## src/rtl/ws2812b_frame_seq_if.sv

```systemverilog
// Bundle between the frame sequencer, its host (pixel writes, start) and the bit encoder.
// The master side drives writes, start and the encoder's px_done. The slave is the sequencer.
interface ws2812b_frame_seq_if #(
    parameter int NUM_LEDS = 8
);
    localparam int ADDR_W = (NUM_LEDS > 1) ? $clog2(NUM_LEDS) : 1;

    logic              wr_en;
    logic [ADDR_W-1:0] wr_addr;
    logic [23:0]       wr_data;
    logic              start;
    logic              busy;
    logic              frame_done;
    logic              px_en;
    logic [7:0]        px_r;
    logic [7:0]        px_g;
    logic [7:0]        px_b;
    logic              px_done;

    modport master (
        output wr_en, wr_addr, wr_data, start, px_done,
        input  busy, frame_done, px_en, px_r, px_g, px_b
    );

    modport slave (
        input  wr_en, wr_addr, wr_data, start, px_done,
        output busy, frame_done, px_en, px_r, px_g, px_b
    );
endinterface

```

## src/rtl/ws2812b_frame_seq.sv

```systemverilog
// Frame sequencer: holds NUM_LEDS colour words and streams them to the ws2812b encoder
// one pixel per px_done, then holds the line idle for the latch gap before frame_done.
module ws2812b_frame_seq #(
    parameter int NUM_LEDS = 8,
    parameter int CLK_HZ   = 50_000_000,
    parameter int LATCH_US = 300
) (
    input logic               clock_i,
    input logic               reset_n_i,
    ws2812b_frame_seq_if.slave bus
);
    localparam int LATCH_CYC = CLK_HZ / 1_000_000 * LATCH_US;
    localparam int ADDR_W    = (NUM_LEDS > 1) ? $clog2(NUM_LEDS) : 1;
    localparam int DEPTH     = 1 << ADDR_W;
    localparam int CNT_W     = $clog2(LATCH_CYC + 1);

    localparam logic [ADDR_W-1:0] LAST_IDX = ADDR_W'(NUM_LEDS - 1);
    localparam logic [CNT_W-1:0]  CNT_END  = CNT_W'(LATCH_CYC - 1);

    typedef enum logic [1:0] {
        IDLE  = 2'd0,
        SEND  = 2'd1,
        LATCH = 2'd2
    } state_e;

    state_e            state_q, state_d;
    logic [ADDR_W-1:0] index_q, index_d;
    logic [CNT_W-1:0]  count_q, count_d;
    logic              busy_q, busy_d;
    logic              frame_done_q, frame_done_d;
    logic              px_en_q, px_en_d;
    logic [23:0]       word_q, word_d;

    logic [23:0]       ram_q [DEPTH];
    logic [ADDR_W-1:0] load_idx;
    logic [23:0]       load_word;

    // Pixel store needs an async clear, so it is built from flops rather than block RAM.
    // Slots past NUM_LEDS (power-of-two padding) never accept writes and read as zero.
    generate
        for (genvar gi = 0; gi < DEPTH; gi++) begin : g_ram
            if (gi < NUM_LEDS) begin : g_used
                always_ff @(posedge clock_i or negedge reset_n_i) begin
                    if (!reset_n_i) begin
                        ram_q[gi] <= '0;
                    end else if (bus.wr_en && (bus.wr_addr == ADDR_W'(gi))) begin
                        ram_q[gi] <= bus.wr_data;
                    end
                end
            end else begin : g_pad
                always_ff @(posedge clock_i or negedge reset_n_i) begin
                    if (!reset_n_i) begin
                        ram_q[gi] <= '0;
                    end else begin
                        ram_q[gi] <= '0;
                    end
                end
            end
        end
    endgenerate

    // A write landing on the very word being loaded is forwarded, so the newest value goes out.
    always_comb begin
        load_idx  = (state_q == IDLE) ? '0 : index_q + 1'b1;
        load_word = (bus.wr_en && (bus.wr_addr == load_idx)) ? bus.wr_data : ram_q[load_idx];
    end

    always_comb begin
        state_d      = state_q;
        index_d      = index_q;
        count_d      = count_q;
        busy_d       = busy_q;
        frame_done_d = 1'b0;
        px_en_d      = px_en_q;
        word_d       = word_q;

        case (state_q)
            IDLE: begin
                if (bus.start) begin
                    state_d = SEND;
                    index_d = '0;
                    busy_d  = 1'b1;
                    px_en_d = 1'b1;
                    word_d  = load_word;
                end
            end
            SEND: begin
                if (bus.px_done) begin
                    if (index_q == LAST_IDX) begin
                        state_d = LATCH;
                        px_en_d = 1'b0;
                        count_d = '0;
                    end else begin
                        index_d = index_q + 1'b1;
                        word_d  = load_word;
                    end
                end
            end
            LATCH: begin
                count_d = count_q + 1'b1;
                if (count_q == CNT_END) begin
                    state_d      = IDLE;
                    frame_done_d = 1'b1;
                    busy_d       = 1'b0;
                    count_d      = '0;
                end
            end
            default: begin
                state_d = IDLE;
                busy_d  = 1'b0;
                px_en_d = 1'b0;
            end
        endcase
    end

    always_ff @(posedge clock_i or negedge reset_n_i) begin
        if (!reset_n_i) begin
            state_q      <= IDLE;
            index_q      <= '0;
            count_q      <= '0;
            busy_q       <= 1'b0;
            frame_done_q <= 1'b0;
            px_en_q      <= 1'b0;
            word_q       <= '0;
        end else begin
            state_q      <= state_d;
            index_q      <= index_d;
            count_q      <= count_d;
            busy_q       <= busy_d;
            frame_done_q <= frame_done_d;
            px_en_q      <= px_en_d;
            word_q       <= word_d;
        end
    end

    assign bus.busy       = busy_q;
    assign bus.frame_done = frame_done_q;
    assign bus.px_en      = px_en_q;
    assign bus.px_r       = word_q[23:16];
    assign bus.px_g       = word_q[15:8];
    assign bus.px_b       = word_q[7:0];
endmodule

```

## src/flat_wrapper.sv

```systemverilog
// flat-port wrapper written by rule: the top's interface ports become plain ports
module ws2812b_frame_seq_flat 
#(
    parameter int NUM_LEDS = 8,
    parameter int CLK_HZ   = 50_000_000,
    parameter int LATCH_US = 300
)
  (clock_i, reset_n_i, bus_wr_en, bus_wr_addr, bus_wr_data, bus_start, bus_px_done, bus_busy, bus_frame_done, bus_px_en, bus_px_r, bus_px_g, bus_px_b);
  ws2812b_frame_seq_if #(.NUM_LEDS(NUM_LEDS)) bus_i ();
  input logic clock_i;
  input logic reset_n_i;
  input wire logic [$bits(bus_i.wr_en)-1:0] bus_wr_en;
  input wire logic [$bits(bus_i.wr_addr)-1:0] bus_wr_addr;
  input wire logic [$bits(bus_i.wr_data)-1:0] bus_wr_data;
  input wire logic [$bits(bus_i.start)-1:0] bus_start;
  input wire logic [$bits(bus_i.px_done)-1:0] bus_px_done;
  output wire logic [$bits(bus_i.busy)-1:0] bus_busy;
  output wire logic [$bits(bus_i.frame_done)-1:0] bus_frame_done;
  output wire logic [$bits(bus_i.px_en)-1:0] bus_px_en;
  output wire logic [$bits(bus_i.px_r)-1:0] bus_px_r;
  output wire logic [$bits(bus_i.px_g)-1:0] bus_px_g;
  output wire logic [$bits(bus_i.px_b)-1:0] bus_px_b;
  assign bus_i.wr_en = bus_wr_en;
  assign bus_i.wr_addr = bus_wr_addr;
  assign bus_i.wr_data = bus_wr_data;
  assign bus_i.start = bus_start;
  assign bus_i.px_done = bus_px_done;
  assign bus_busy = bus_i.busy;
  assign bus_frame_done = bus_i.frame_done;
  assign bus_px_en = bus_i.px_en;
  assign bus_px_r = bus_i.px_r;
  assign bus_px_g = bus_i.px_g;
  assign bus_px_b = bus_i.px_b;
  ws2812b_frame_seq #(.NUM_LEDS(NUM_LEDS), .CLK_HZ(CLK_HZ), .LATCH_US(LATCH_US)) u_core (.clock_i(clock_i), .reset_n_i(reset_n_i), .bus(bus_i));
endmodule
```

## config.mk

```make
export PLATFORM = ihp-sg13g2
export DESIGN_NAME = ws2812b_frame_seq_flat
export DESIGN_NICKNAME = d
export VERILOG_FILES = /design/src/rtl/ws2812b_frame_seq_if.sv /design/src/rtl/ws2812b_frame_seq.sv /design/src/flat_wrapper.sv
export SDC_FILE = /design/constraint.sdc
export NUM_CORES = 1
export LEC_CHECK = 0
export ABC_AREA = 0
export BUFFER_PORTS_ARGS = -buffer_cell sg13g2_buf_2
export CAP_MARGIN = 10
export CORE_ASPECT_RATIO = 0.8
export CORE_MARGIN = 22
export CORE_UTILIZATION = 55
export CTS_CLUSTER_DIAMETER = 120
export DETAILED_ROUTE_END_ITERATION = 12
export GPL_TIMING_DRIVEN = 0
export HOLD_SLACK_MARGIN = 0.05
export PLACE_DENSITY = 0.81
export SLEW_MARGIN = 10
export SYNTH_ARGS = -nofsm -noshare
export SYNTH_HDL_FRONTEND = slang
export SYNTH_SLANG_ARGS = --single-unit
export TNS_END_PERCENT = 1
```

## constraint.sdc

```tcl
create_clock -name clock_i -period 1.3 [get_ports clock_i]
set_clock_uncertainty 0.05 [all_clocks]
set_input_delay 0.065 -clock clock_i [delete_from_list [all_inputs] [get_ports clock_i]]
set_output_delay 0.065 -clock clock_i [all_outputs]
set_load 0.01 [all_outputs]
```

==> results of run 1 <==
==> cell usage in the layout (no fill, tap or decap), types with 12 or more instances in the layout <==
master / Yosys / layout
dfrbpq_1: 238 / 233
mux2_1: 207 / 207
o21ai_1: 155 / 155
buf_1: 80 / 154
buf_2: 33 / 78
buf_8: 7 / 55
nand2_1: 55 / 51
nor2_1: 55 / 49
a221oi_1: 42 / 42
buf_16: 0 / 41
a22oi_1: 38 / 38
a21oi_1: 40 / 36
buf_4: 5 / 32
inv_1: 33 / 31
dlygate4sd3_1: 0 / 26
nand3_1: 21 / 21
nand4_1: 17 / 17
nand2b_1: 19 / 16
or2_1: 16 / 16
or3_1: 14 / 14
nor2b_1: 14 / 12
==> stage by stage <==
stage                     utilization  power, mW
after CTS                      0.6711      29.64
final                          0.6771      30.39
after floorplan                     -      18.28
after detailed placement       0.5873      21.60
after global placement         0.5617      20.84
after global routing           0.6771      31.29
==> sequential cells by signal (all words and copies together) (netlist names) <==
signal / flops
u_core.ram_q: 192
u_core.state_q: 2
u_core.bus.px_en: 1
u_core.bus.frame_done: 1
u_core.bus.busy: 1
u_core.index_q: 3
u_core.word_q: 24
u_core.count_q: 14
==> cell type report <==
cell class                      count  area share
Inverter                           33    0.006825
Sequential cell                   238      0.4346
Clock buffer                       41     0.06197
Clock inverter                      1   0.0002703
Buffer                            117     0.05014
Multi-Input combinational cell    746      0.3396
Timing Repair Buffer              228      0.1066
==> critical path, stage by stage, from the launching register on <==
cell and delay [ns]:
dfrbpq_2 0.21, or2_1 0.13, buf_8 0.09, a21o_1 0.11, a21o_1 0.14, a221oi_1 0.23
or2_1 0.19, buf_8 0.11, buf_16 0.08, o21ai_1 0.06
==> layer usage <==
layer / share of wire / wire (microns)
Metal5: 0.0083 / 481
Metal4: 0.11 / 6112
Metal3: 0.46 / 26970
Metal2: 0.42 / 24620
==> power by group through the flow <==
stage	logic [mW]	registers, mW	clock network (mW)
2_1_floorplan	5.26	13.0	0
5_1_grt	11.5	13.3	6.53
3_5_place_dp	8.43	13.2	0
3_3_place_gp	7.64	13.2	0
6_report	10.9	13.2	6.29
4_1_cts	10.2	13.1	6.26
==> worst paths after layout <==
path | start | endpoint | slack, ns | depth (start not counted)
worst max-delay path | u_core.state_q[0]$_DFFE_PN0P_ | u_core.word_q[6]$_DFFE_PN0P_ | -0.25 | 9
worst min-delay path | bus_px_done | u_core.index_q[1]$_DFFE_PN0P_ | 0.09 | 5
worst max register to register | u_core.state_q[0]$_DFFE_PN0P_ | u_core.word_q[6]$_DFFE_PN0P_ | -0.25 | 9
worst min register to register | u_core.count_q[0]$_DFFE_PN0P_ | u_core.count_q[0]$_DFFE_PN0P_ | 0.25 | 1
max in group asynchronous | reset_n_i | u_core.ram_q[55]$_DFFE_PN0P_ | 0.03 | 6
min in group asynchronous | reset_n_i | u_core.state_q[1]$_DFFE_PN0P_ | 0.48 | 3
==> cell families after synthesis <==
group / Yosys count / synth area share
XOR/XNOR: 6 / 0.003964
multiplexers: 210 / 0.1761
AND/OR/NAND/NOR: 244 / 0.09686
AO/OA/AOI/OAI: 286 / 0.1334
buffers and inverters: 158 / 0.05904
flip-flops: 238 / 0.5306
==> repair_timing <==
| action | 4_1_cts | 5_1_grt |
|---|---|---|
| pin swaps | 35 | 18 |
| hold buffers | 26 | 0 |
| endpoints found under the setup margin | 43 | 80 |
| setup buffers | 28 | 2 |
| hold endpoints to repair | 28 | 0 |
| resized for setup | 199 | 40 |
==> flow_metrics.tcl, run 1 <==
set metrics [dict create \
    hpwl_microns 41080 \
    path_class "reg -> reg" \
    clock_latency_ns 0.30 \
    syn_to_final_growth_pct 22.19 \
    netlist_area_sq_mm 0.02197 \
    end_kind "flop" \
    cts_max_level 3 \
    multi_input_area_sq_mm 0.009119 \
    avgSynthCellArea_sq_um 19.24 \
    post-route-worst-setup-slack_ns -0.2481 \
    cap_violations 0 \
    first_pass_iters 5 \
    synth_top_area_share 0.5306 \
    path_max_fanout 8 \
    ant_nets 0 \
    ir_drop_v 0.02178 \
    rsz0062_at_grt "true" \
    hold_ws_ns 0.09125 \
    synth_nets 1174 \
    wl_per_cell_microns 41.44 \
    synthDistinctLibCells 30 \
    fin_crit_ns 1.548 \
    busiest_layer "Metal2" \
    ys_warn_count 1 \
    drv_fanout 0 \
    slew_headroom 0.8518 \
    netlist_top_cells_count "238 x dfrbpq_1, 207 x mux2_1, 155 x o21ai_1" \
    start_util 0.5542 \
    p_switching_mw 8.728 \
    final-setup-viol-count 37 \
    hold_viol 0 \
    regArea_sq_mm 0.01167 \
    num_vias 10726 \
    combPwrFrac 0.359 \
    antenna_found_initial 0 \
    grtUsagemetal2 0.2852 \
    swShare 0.2872 \
    nWellTaps 0 \
    p_clk_frac 0.207 \
    dp.cells 1315 \
    dp_slack_ns -0.9289 \
    clock.fmax_mhz 646.0 \
    cts_tree "built" \
    grt_util_metal3 0.2091 \
    grt_start_max_net_pins 9 \
    use_metal4 0.01410 \
    seqPwrFrac 0.434 \
    die_x_microns 267.5 \
    stdcell_count 1404 \
    post-route-drc-count 0 \
    yosys.cell_count.top_type "dfrbpq_1" \
    cp.required_ns 1.41 \
    total_leakage_power_nw 1051 \
    num-nets-final 1435 \
    die_area_sq_mm 0.05959 \
    nFillCells 1669 \
    drive_above_1_share 0.1702 \
    tightestPinTransition_ns 0.3716 \
    cts.sinks 238 \
    drt-total-wl_microns 58190 \
    die_h_microns 222.8 \
    fin_tns_setup_ns -5.952 \
    gp_congestion 0.5028 \
    p_per_area_mw_per_mm2 1132 \
    finalCritPeriodShare 1.191 \
    grt_pass1_vias 10484 \
    antennaDiodeCount 0 \
    dpl_cell_area_sq_mm 0.02329 \
    syn_inst 1142 \
    vias_per_cell 7.640 \
    synth_ff_type "dfrbpq_1" \
    synth-seq-cells 238 \
    internal_power_mw 21.66 \
    slew_violations 0 \
    synth_area_leader_cell "dfrbpq_1" \
    hp-class "in -> reg" \
    core.rowCount 47 \
    ios 59 \
    fin_area_sq_mm 0.02685 \
    drt_iter0_markers 990 \
    clockBufferDepth 3 \
    clk_pin_slew_ns 0.02 \
    grt_overflow 0 \
    status "finished with violations" \
    cts_buffers 39 \
    coreArea_sq_mm 0.03965 \
    violations "setup timing" \
    netlist_top_cells_area "dfrbpq_1 53%, mux2_1 17%, o21ai_1 6.4%" \
    grt_first_pass_wirelength_microns 83440 \
    yosysSeqAreaShare 0.5306 \
    clock-root-buffer "buf_8" \
    port_buffers 33 \
    track_usage 0.1248 \
    start_kind "flop" \
    crit_arrival_ns 1.66 \
]
Power figures use the tool's default switching activity.
==> run 2, diff against run 1 <==
--- a/config.mk
+++ b/config.mk
@@ -8,9 +8,11 @@
 export ABC_AREA = 0
 export BUFFER_PORTS_ARGS = -buffer_cell sg13g2_buf_2
 export CAP_MARGIN = 10
+export CELL_PAD_IN_SITES_DETAIL_PLACEMENT = 0
+export CELL_PAD_IN_SITES_GLOBAL_PLACEMENT = 1
 export CORE_ASPECT_RATIO = 0.8
 export CORE_MARGIN = 22
-export CORE_UTILIZATION = 55
+export CORE_UTILIZATION = 46
 export CTS_CLUSTER_DIAMETER = 120
 export DETAILED_ROUTE_END_ITERATION = 12
 export GPL_TIMING_DRIVEN = 0
==> constraint.sdc (replaced) <==
create_clock -name clock_i -period 1.3 [get_ports clock_i]
set_clock_uncertainty 0.05 [all_clocks]
set_input_delay 0.065 -clock clock_i [delete_from_list [all_inputs] [get_ports clock_i]]
set_output_delay 0.065 -clock clock_i [all_outputs]
set_load 0.02 [all_outputs]
==> run 2 against run 1 <==
The flow still finishes with violations (setup timing); critical path type unchanged; via count fell by 6.1%; largest power group unchanged; critical endpoint is now u_core.word_q[22]$_DFFE_PN0P_; combinational power about the same; total power grew 0.63%; global-route usage decreased by 1.6 points; sequential power about the same.
==> flow_metrics.tcl, run 2 (synthesized netlist as in run 1, its figures left out) <==
set metrics [dict create \
    status "finished with violations" \
    violations "setup timing" \
    p_per_area_mw_per_mm2 1136 \
    fin_crit_ns 1.513 \
    port_buffers 33 \
    finalCritPeriodShare 1.164 \
    end_kind "flop" \
    core.rowCount 51 \
    metal4_wirelength_microns 2590 \
    grt_pass1_vias 10345 \
    multi_input_area_sq_mm 0.009119 \
    final_util 0.5725 \
    num-nets-final 1431 \
    ir_drop_v 0.01465 \
    track_usage 0.1086 \
    gp_congestion 0.4953 \
    cp.required_ns 1.40 \
    hold_viol 0 \
    cts_max_level 3 \
    ant_nets 0 \
    hp-class "in -> async" \
    grt_overflow 0 \
    tightestPinTransition_ns 0.3964 \
    mostFrequentLayoutCells "233 x dfrbpq_1, 207 x mux2_1, 155 x o21ai_1" \
    regMostFlops "u_core.ram_q" \
    die_x_microns 288.4 \
    metal2Wirelength_microns 26790 \
    post-route-drc-count 0 \
    dp_slack_ns -1.007 \
    cts_tree "built" \
    num_vias 10070 \
    grt_first_pass_wirelength_microns 84340 \
    cap_violations 0 \
    die_h_microns 239.5 \
    cts_buffers 39 \
    antenna_found_initial 0 \
    slew_violations 0 \
    antennaDiodeCount 0 \
    wl_per_cell_microns 41.65 \
    clk_pin_slew_ns 0.03 \
    slew_headroom 0.8419 \
    vias_per_cell 7.193 \
    drv_fanout 0 \
    p_total_mw 30.58 \
    clock-root-buffer "buf_8" \
    start_util 0.4675 \
    path_class "reg -> reg" \
    path_max_fanout 8 \
    coreArea_sq_mm 0.04701 \
    hpwl_microns 43670 \
    nWellTaps 0 \
    cts.sinks 238 \
    syn_to_final_growth_pct 22.47 \
    route.metal3.wl_microns 28920 \
    first_pass_iters 6 \
    drt_iter0_markers 789 \
    die_area_sq_mm 0.06906 \
    clockBufferDepth 3 \
    post-route-worst-setup-slack_ns -0.2130 \
    final_common_cell "dfrbpq_1" \
    hold_ws_ns 0.2461 \
    ios 59 \
    regArea_sq_mm 0.01167 \
    total_leakage_power_nw 1483 \
    nFillCells 2382 \
    drive_above_1_share 0.1714 \
    drt-total-wl_microns 58310 \
    start_kind "flop" \
    reg_top3 "u_core.ram_q: 192 flops, u_core.word_q: 24 flops, u_core.count_q: 14 flops" \
    clock.fmax_mhz 660.9 \
    grt_start_max_net_pins 9 \
    rsz0062_at_grt "true" \
    final-setup-viol-count 26 \
    crit_arrival_ns 1.61 \
    clock_latency_ns 0.30 \
    largest_register_ff_count 192 \
]
-- run 2: changes by cell type in the layout (fill, tap and decap cells not counted), moves of 2 or more --
cell     change
buf_4        -9
buf_1        -5
buf_2        +5
buf_16       +3
a21oi_1      +2
a21oi_2      -2
buf_8        +2
nor3_1       -2
nor3_2       +2
-- run 2: repair_timing --
action / in CTS / in global routing
pin swaps: 31 / 18
endpoints found under the setup margin: 59 / 99
hold buffers: 26 / 0
endpoints found under the hold margin: 37 / 0
setup buffers: 18 / 10
resized for setup: 222 / 30
-- run 2: power breakdown --
part | switching, mW | internal (mW) | total, mW
sequential | 0.772 | 12.4 | 13.2
combinational | 5.79 | 5.30 | 11.1
clock | 2.25 | 4.08 | 6.33
-- run 2: worst paths after layout --
path | start | endpoint | slack, ns | cells past startpoint
max | u_core.index_q[0]$_DFFE_PN0P_ | u_core.word_q[22]$_DFFE_PN0P_ | -0.21 | 13
min | reset_n_i | u_core.ram_q[98]$_DFFE_PN0P_ | 0.25 | 3
max reg2reg | u_core.index_q[0]$_DFFE_PN0P_ | u_core.word_q[22]$_DFFE_PN0P_ | -0.21 | 13
min reg2reg | u_core.word_q[19]$_DFFE_PN0P_ | u_core.word_q[19]$_DFFE_PN0P_ | 0.25 | 2
max in group asynchronous | reset_n_i | u_core.word_q[20]$_DFFE_PN0P_ | 0.23 | 5
min in group clock_i | u_core.word_q[19]$_DFFE_PN0P_ | u_core.word_q[19]$_DFFE_PN0P_ | 0.25 | 2
-- run 2: final cells by class --
| type | instances | area share |
|---|---|---|
| inverter | 33 | 0.006810 |
| clock inverter | 1 | 0.0002697 |
| timing repair buffer | 224 | 0.1069 |
| multi-input combinational | 746 | 0.3389 |
| clock buffer | 41 | 0.06183 |
| buffer | 117 | 0.05178 |
| sequential | 238 | 0.4336 |
-- run 2: worst max-delay path, cell delays in order, from the launching register on --
cell      delay (ns)
dfrbpq_2        0.20
buf_16          0.09
buf_16          0.07
buf_16          0.07
o21ai_1         0.05
buf_2           0.14
buf_8           0.10
buf_16          0.07
buf_16          0.07
buf_1           0.07
o21ai_1         0.06
o21ai_1         0.10
a22oi_1         0.10
a221oi_1        0.13
-- run 2: stage by stage --
stage / std cells / TNS, ns / instance area [sq um]
floorplan: 1142 / -0.7211 / 21970
global placement: 1175 / -469.61 / 22270
detailed placement: 1313 / -57.56 / 23280
CTS: 1390 / -3.936 / 26690
global route: 1400 / -6.337 / 26910
finish: 1400 / -4.087 / 26910
-- run 2: routing by layer --
layer   GRT usage  share of wire  up-vias
Metal3     0.1937           0.50      376
Metal5          0              0        -
Metal1          -              -     4779
Metal2     0.2411           0.46     4915
Metal4   0.004314          0.044        0
==> run 3, diff against run 2 <==
--- a/config.mk
+++ b/config.mk
@@ -5,14 +5,14 @@
 export SDC_FILE = /design/constraint.sdc
 export NUM_CORES = 1
 export LEC_CHECK = 0
-export ABC_AREA = 0
+export ABC_AREA = 1
 export BUFFER_PORTS_ARGS = -buffer_cell sg13g2_buf_2
 export CAP_MARGIN = 10
 export CELL_PAD_IN_SITES_DETAIL_PLACEMENT = 0
 export CELL_PAD_IN_SITES_GLOBAL_PLACEMENT = 1
 export CORE_ASPECT_RATIO = 0.8
 export CORE_MARGIN = 22
-export CORE_UTILIZATION = 46
+export CORE_UTILIZATION = 44
 export CTS_CLUSTER_DIAMETER = 120
 export DETAILED_ROUTE_END_ITERATION = 12
 export GPL_TIMING_DRIVEN = 0
==> run 3 against run 2 <==
The flow still finishes with violations (setup timing); critical path depth increased by 3; non-clock buffer count shrank 21; synthesized cell count up 19%.
==> flow_metrics.tcl, run 3 <==
set metrics [dict create \
    die_x_microns 290.0 \
    nFillCells 2592 \
    vias_per_cell 6.535 \
    total_leakage_power_nw 1525 \
    violations "setup timing" \
    cts_max_level 3 \
    path_class "reg -> reg" \
    grt_overflow 0 \
    coreArea_sq_mm 0.04738 \
    fin_tns_setup_ns -3.938 \
    num_vias 10692 \
    port_buffers 58 \
    path_max_fanout 5 \
    metal4_wirelength_microns 3378 \
    ys_warn_count 1 \
    regArea_sq_mm 0.01166 \
    hold_viol 0 \
    p_per_area_mw_per_mm2 1108 \
    mostFrequentLayoutCells "306 x nand2_1, 236 x dfrbpq_1, 224 x o21ai_1" \
    synth_top_area_share 0.5474 \
    grt_pass1_vias 10723 \
    final-setup-viol-count 26 \
    metal2Wirelength_microns 26490 \
    internal_power_mw 20.41 \
    clock.fmax_mhz 657.9 \
    rrSetupSlack_ns -0.22 \
    synth-seq-cells 238 \
    reg_top3 "u_core.ram_q: 192 flops, u_core.word_q: 24 flops, u_core.count_q: 14 flops" \
    hold_depth 6 \
    clk_pin_slew_ns 0.03 \
    start_util 0.4496 \
    ant_nets 0 \
    yosysSeqAreaShare 0.5474 \
    post-route-drc-count 0 \
    drive_above_1_share 0.1834 \
    crit_arrival_ns 1.65 \
    hp-class "in -> reg" \
    gp_congestion 0.4984 \
    p_total_mw 28.83 \
    antenna_found_initial 0 \
    status "finished with violations" \
    synthDistinctLibCells 26 \
    fin_crit_ns 1.520 \
    synth_nets 1394 \
    first_pass_iters 4 \
    cap_violations 0 \
    syn_inst 1362 \
    ir_drop_v 0.02864 \
    start_kind "flop" \
    route.metal3.wl_microns 29120 \
    drv_fanout 0 \
    p_clk_frac 0.219 \
    slew_violations 0 \
    clockBufferDepth 3 \
    regMostFlops "u_core.ram_q" \
    swShare 0.2919 \
    tightestPinTransition_ns 0.3569 \
    ios 59 \
    seqPwrFrac 0.442 \
    avgSynthCellArea_sq_um 15.64 \
    rsz0062_at_grt "true" \
    netlist_area_sq_mm 0.02130 \
    netlist_top_cells_area "dfrbpq_1 55%, nand2_1 11%, o21ai_1 9.5%" \
    combPwrFrac 0.339 \
    grt_first_pass_wirelength_microns 85560 \
    wl_per_cell_microns 36.10 \
    drt-total-wl_microns 59060 \
    yosys.cell_count.top_type "nand2_1" \
    track_usage 0.1101 \
    p_switching_mw 8.416 \
    end_kind "flop" \
    die_h_microns 240.8 \
    multi_input_area_sq_mm 0.008212 \
    drt_iter0_markers 676 \
    core.rowCount 51 \
    finalCritPeriodShare 1.169 \
    antennaDiodeCount 0 \
    nWellTaps 0 \
    cp.required_ns 1.43 \
    final_common_cell "nand2_1" \
    clock-root-buffer "buf_8" \
    clock_latency_ns 0.30 \
    cts.sinks 238 \
    post-route-worst-setup-slack_ns -0.2200 \
    hpwl_microns 43870 \
    synth_ff_type "dfrbpq_1" \
    grt_start_max_net_pins 9 \
    cts_buffers 39 \
    slew_headroom 0.8577 \
    largest_register_ff_count 192 \
    num-nets-final 1667 \
    cts_tree "built" \
    die_area_sq_mm 0.06983 \
    synth_area_leader_cell "dfrbpq_1" \
    r2r_cells 16 \
    syn_to_final_growth_pct 22.19 \
    netlist_top_cells_count "321 x nand2_1, 238 x dfrbpq_1, 224 x o21ai_1" \
]
==> run 3: layer usage <==
layer,vias to the layer above,GRT usage,share of wire
Metal5,-,0,0.0012
Metal4,7,0.006276,0.057
Metal3,350,0.1936,0.49
Metal2,5141,0.2461,0.45
Metal1,5194,-,-
==> run 3: final timing paths <==
path                                                      from                              to
worst max-delay path             u_core.index_q[0]$_DFFE_PN0P_    u_core.word_q[3]$_DFFE_PN0P_
worst min-delay path                                 bus_wr_en     u_core.ram_q[0]$_DFFE_PN0P_
worst max register to register   u_core.index_q[0]$_DFFE_PN0P_    u_core.word_q[3]$_DFFE_PN0P_
worst min register to register  u_core.count_q[12]$_DFFE_PN0P_  u_core.count_q[12]$_DFFE_PN0P_
max in group asynchronous                            reset_n_i   u_core.state_q[1]$_DFFE_PN0P_
min in group asynchronous                            reset_n_i   u_core.word_q[12]$_DFFE_PN0P_
==> run 3: worst max-delay path: stages (launching register included) <==
cell and delay, ns:
dfrbpq_1 0.18, buf_8 0.08, nand2_2 0.05, nand2b_1 0.06, nand2_2 0.06, buf_8 0.09
nor2_2 0.09, buf_8 0.10, buf_16 0.07, buf_16 0.07, buf_8 0.06, nand2_1 0.05
nand3_1 0.05, nand2_1 0.05, nand2_1 0.04, nand3_1 0.16, a21oi_2 0.09
==> run 3: final cells by class <==
type	count	area share
Buffer	88	0.04246
Clock buffer	41	0.06393
Clock inverter	1	0.0002789
Inverter	100	0.02182
Multi-Input combinational cell	936	0.3155
Sequential cell	238	0.4481
Timing Repair Buffer	232	0.1078
==> run 3: logic make-up after synthesis <==
kind of cell           share of synthesized area
XOR/XNOR                                0.002726
flip-flops                                0.5474
buffers and inverters                    0.07207
AO/OA/AOI/OAI                             0.1585
AND/OR/NAND/NOR                           0.2193
==> run 3: per-stage QoR <==
| step | worst slack (ns) | hold WS (ns) | area [sq um] | std cells | util |
|---|---|---|---|---|---|
| floorplan | -0.007726 | 0.1120 | 21300 | 1362 | - |
| global placement | -2.069 | 0.2032 | 21830 | 1420 | 0.4607 |
| detailed placement | -1.089 | 0.2097 | 22760 | 1549 | 0.4804 |
| CTS | -0.2090 | 0.1249 | 25840 | 1636 | 0.5455 |
| global route | -0.2790 | 0.1545 | 26030 | 1636 | 0.5493 |
| finish | -0.2200 | 0.1448 | 26030 | 1636 | 0.5493 |
==> run 3: power groups by stage <==
stage               Combinational, mW  Sequential, mW  Clock, mW
floorplan                        4.85            12.9          0
global placement                 7.52            12.8          0
detailed placement               8.09            12.8          0
CTS                              9.43            12.7       6.29
global route                     10.5            12.8       6.56
finish                           9.77            12.7       6.32
==> run 3: repair_timing <==
action / in CTS / in global routing
hold buffers: 26 / 0
hold endpoints to repair: 102 / 0
setup buffers: 19 / 0
endpoints found under the setup margin: 28 / 110
gates cloned: 0 / 0
pin swaps: 23 / 13
resized for setup: 136 / 40
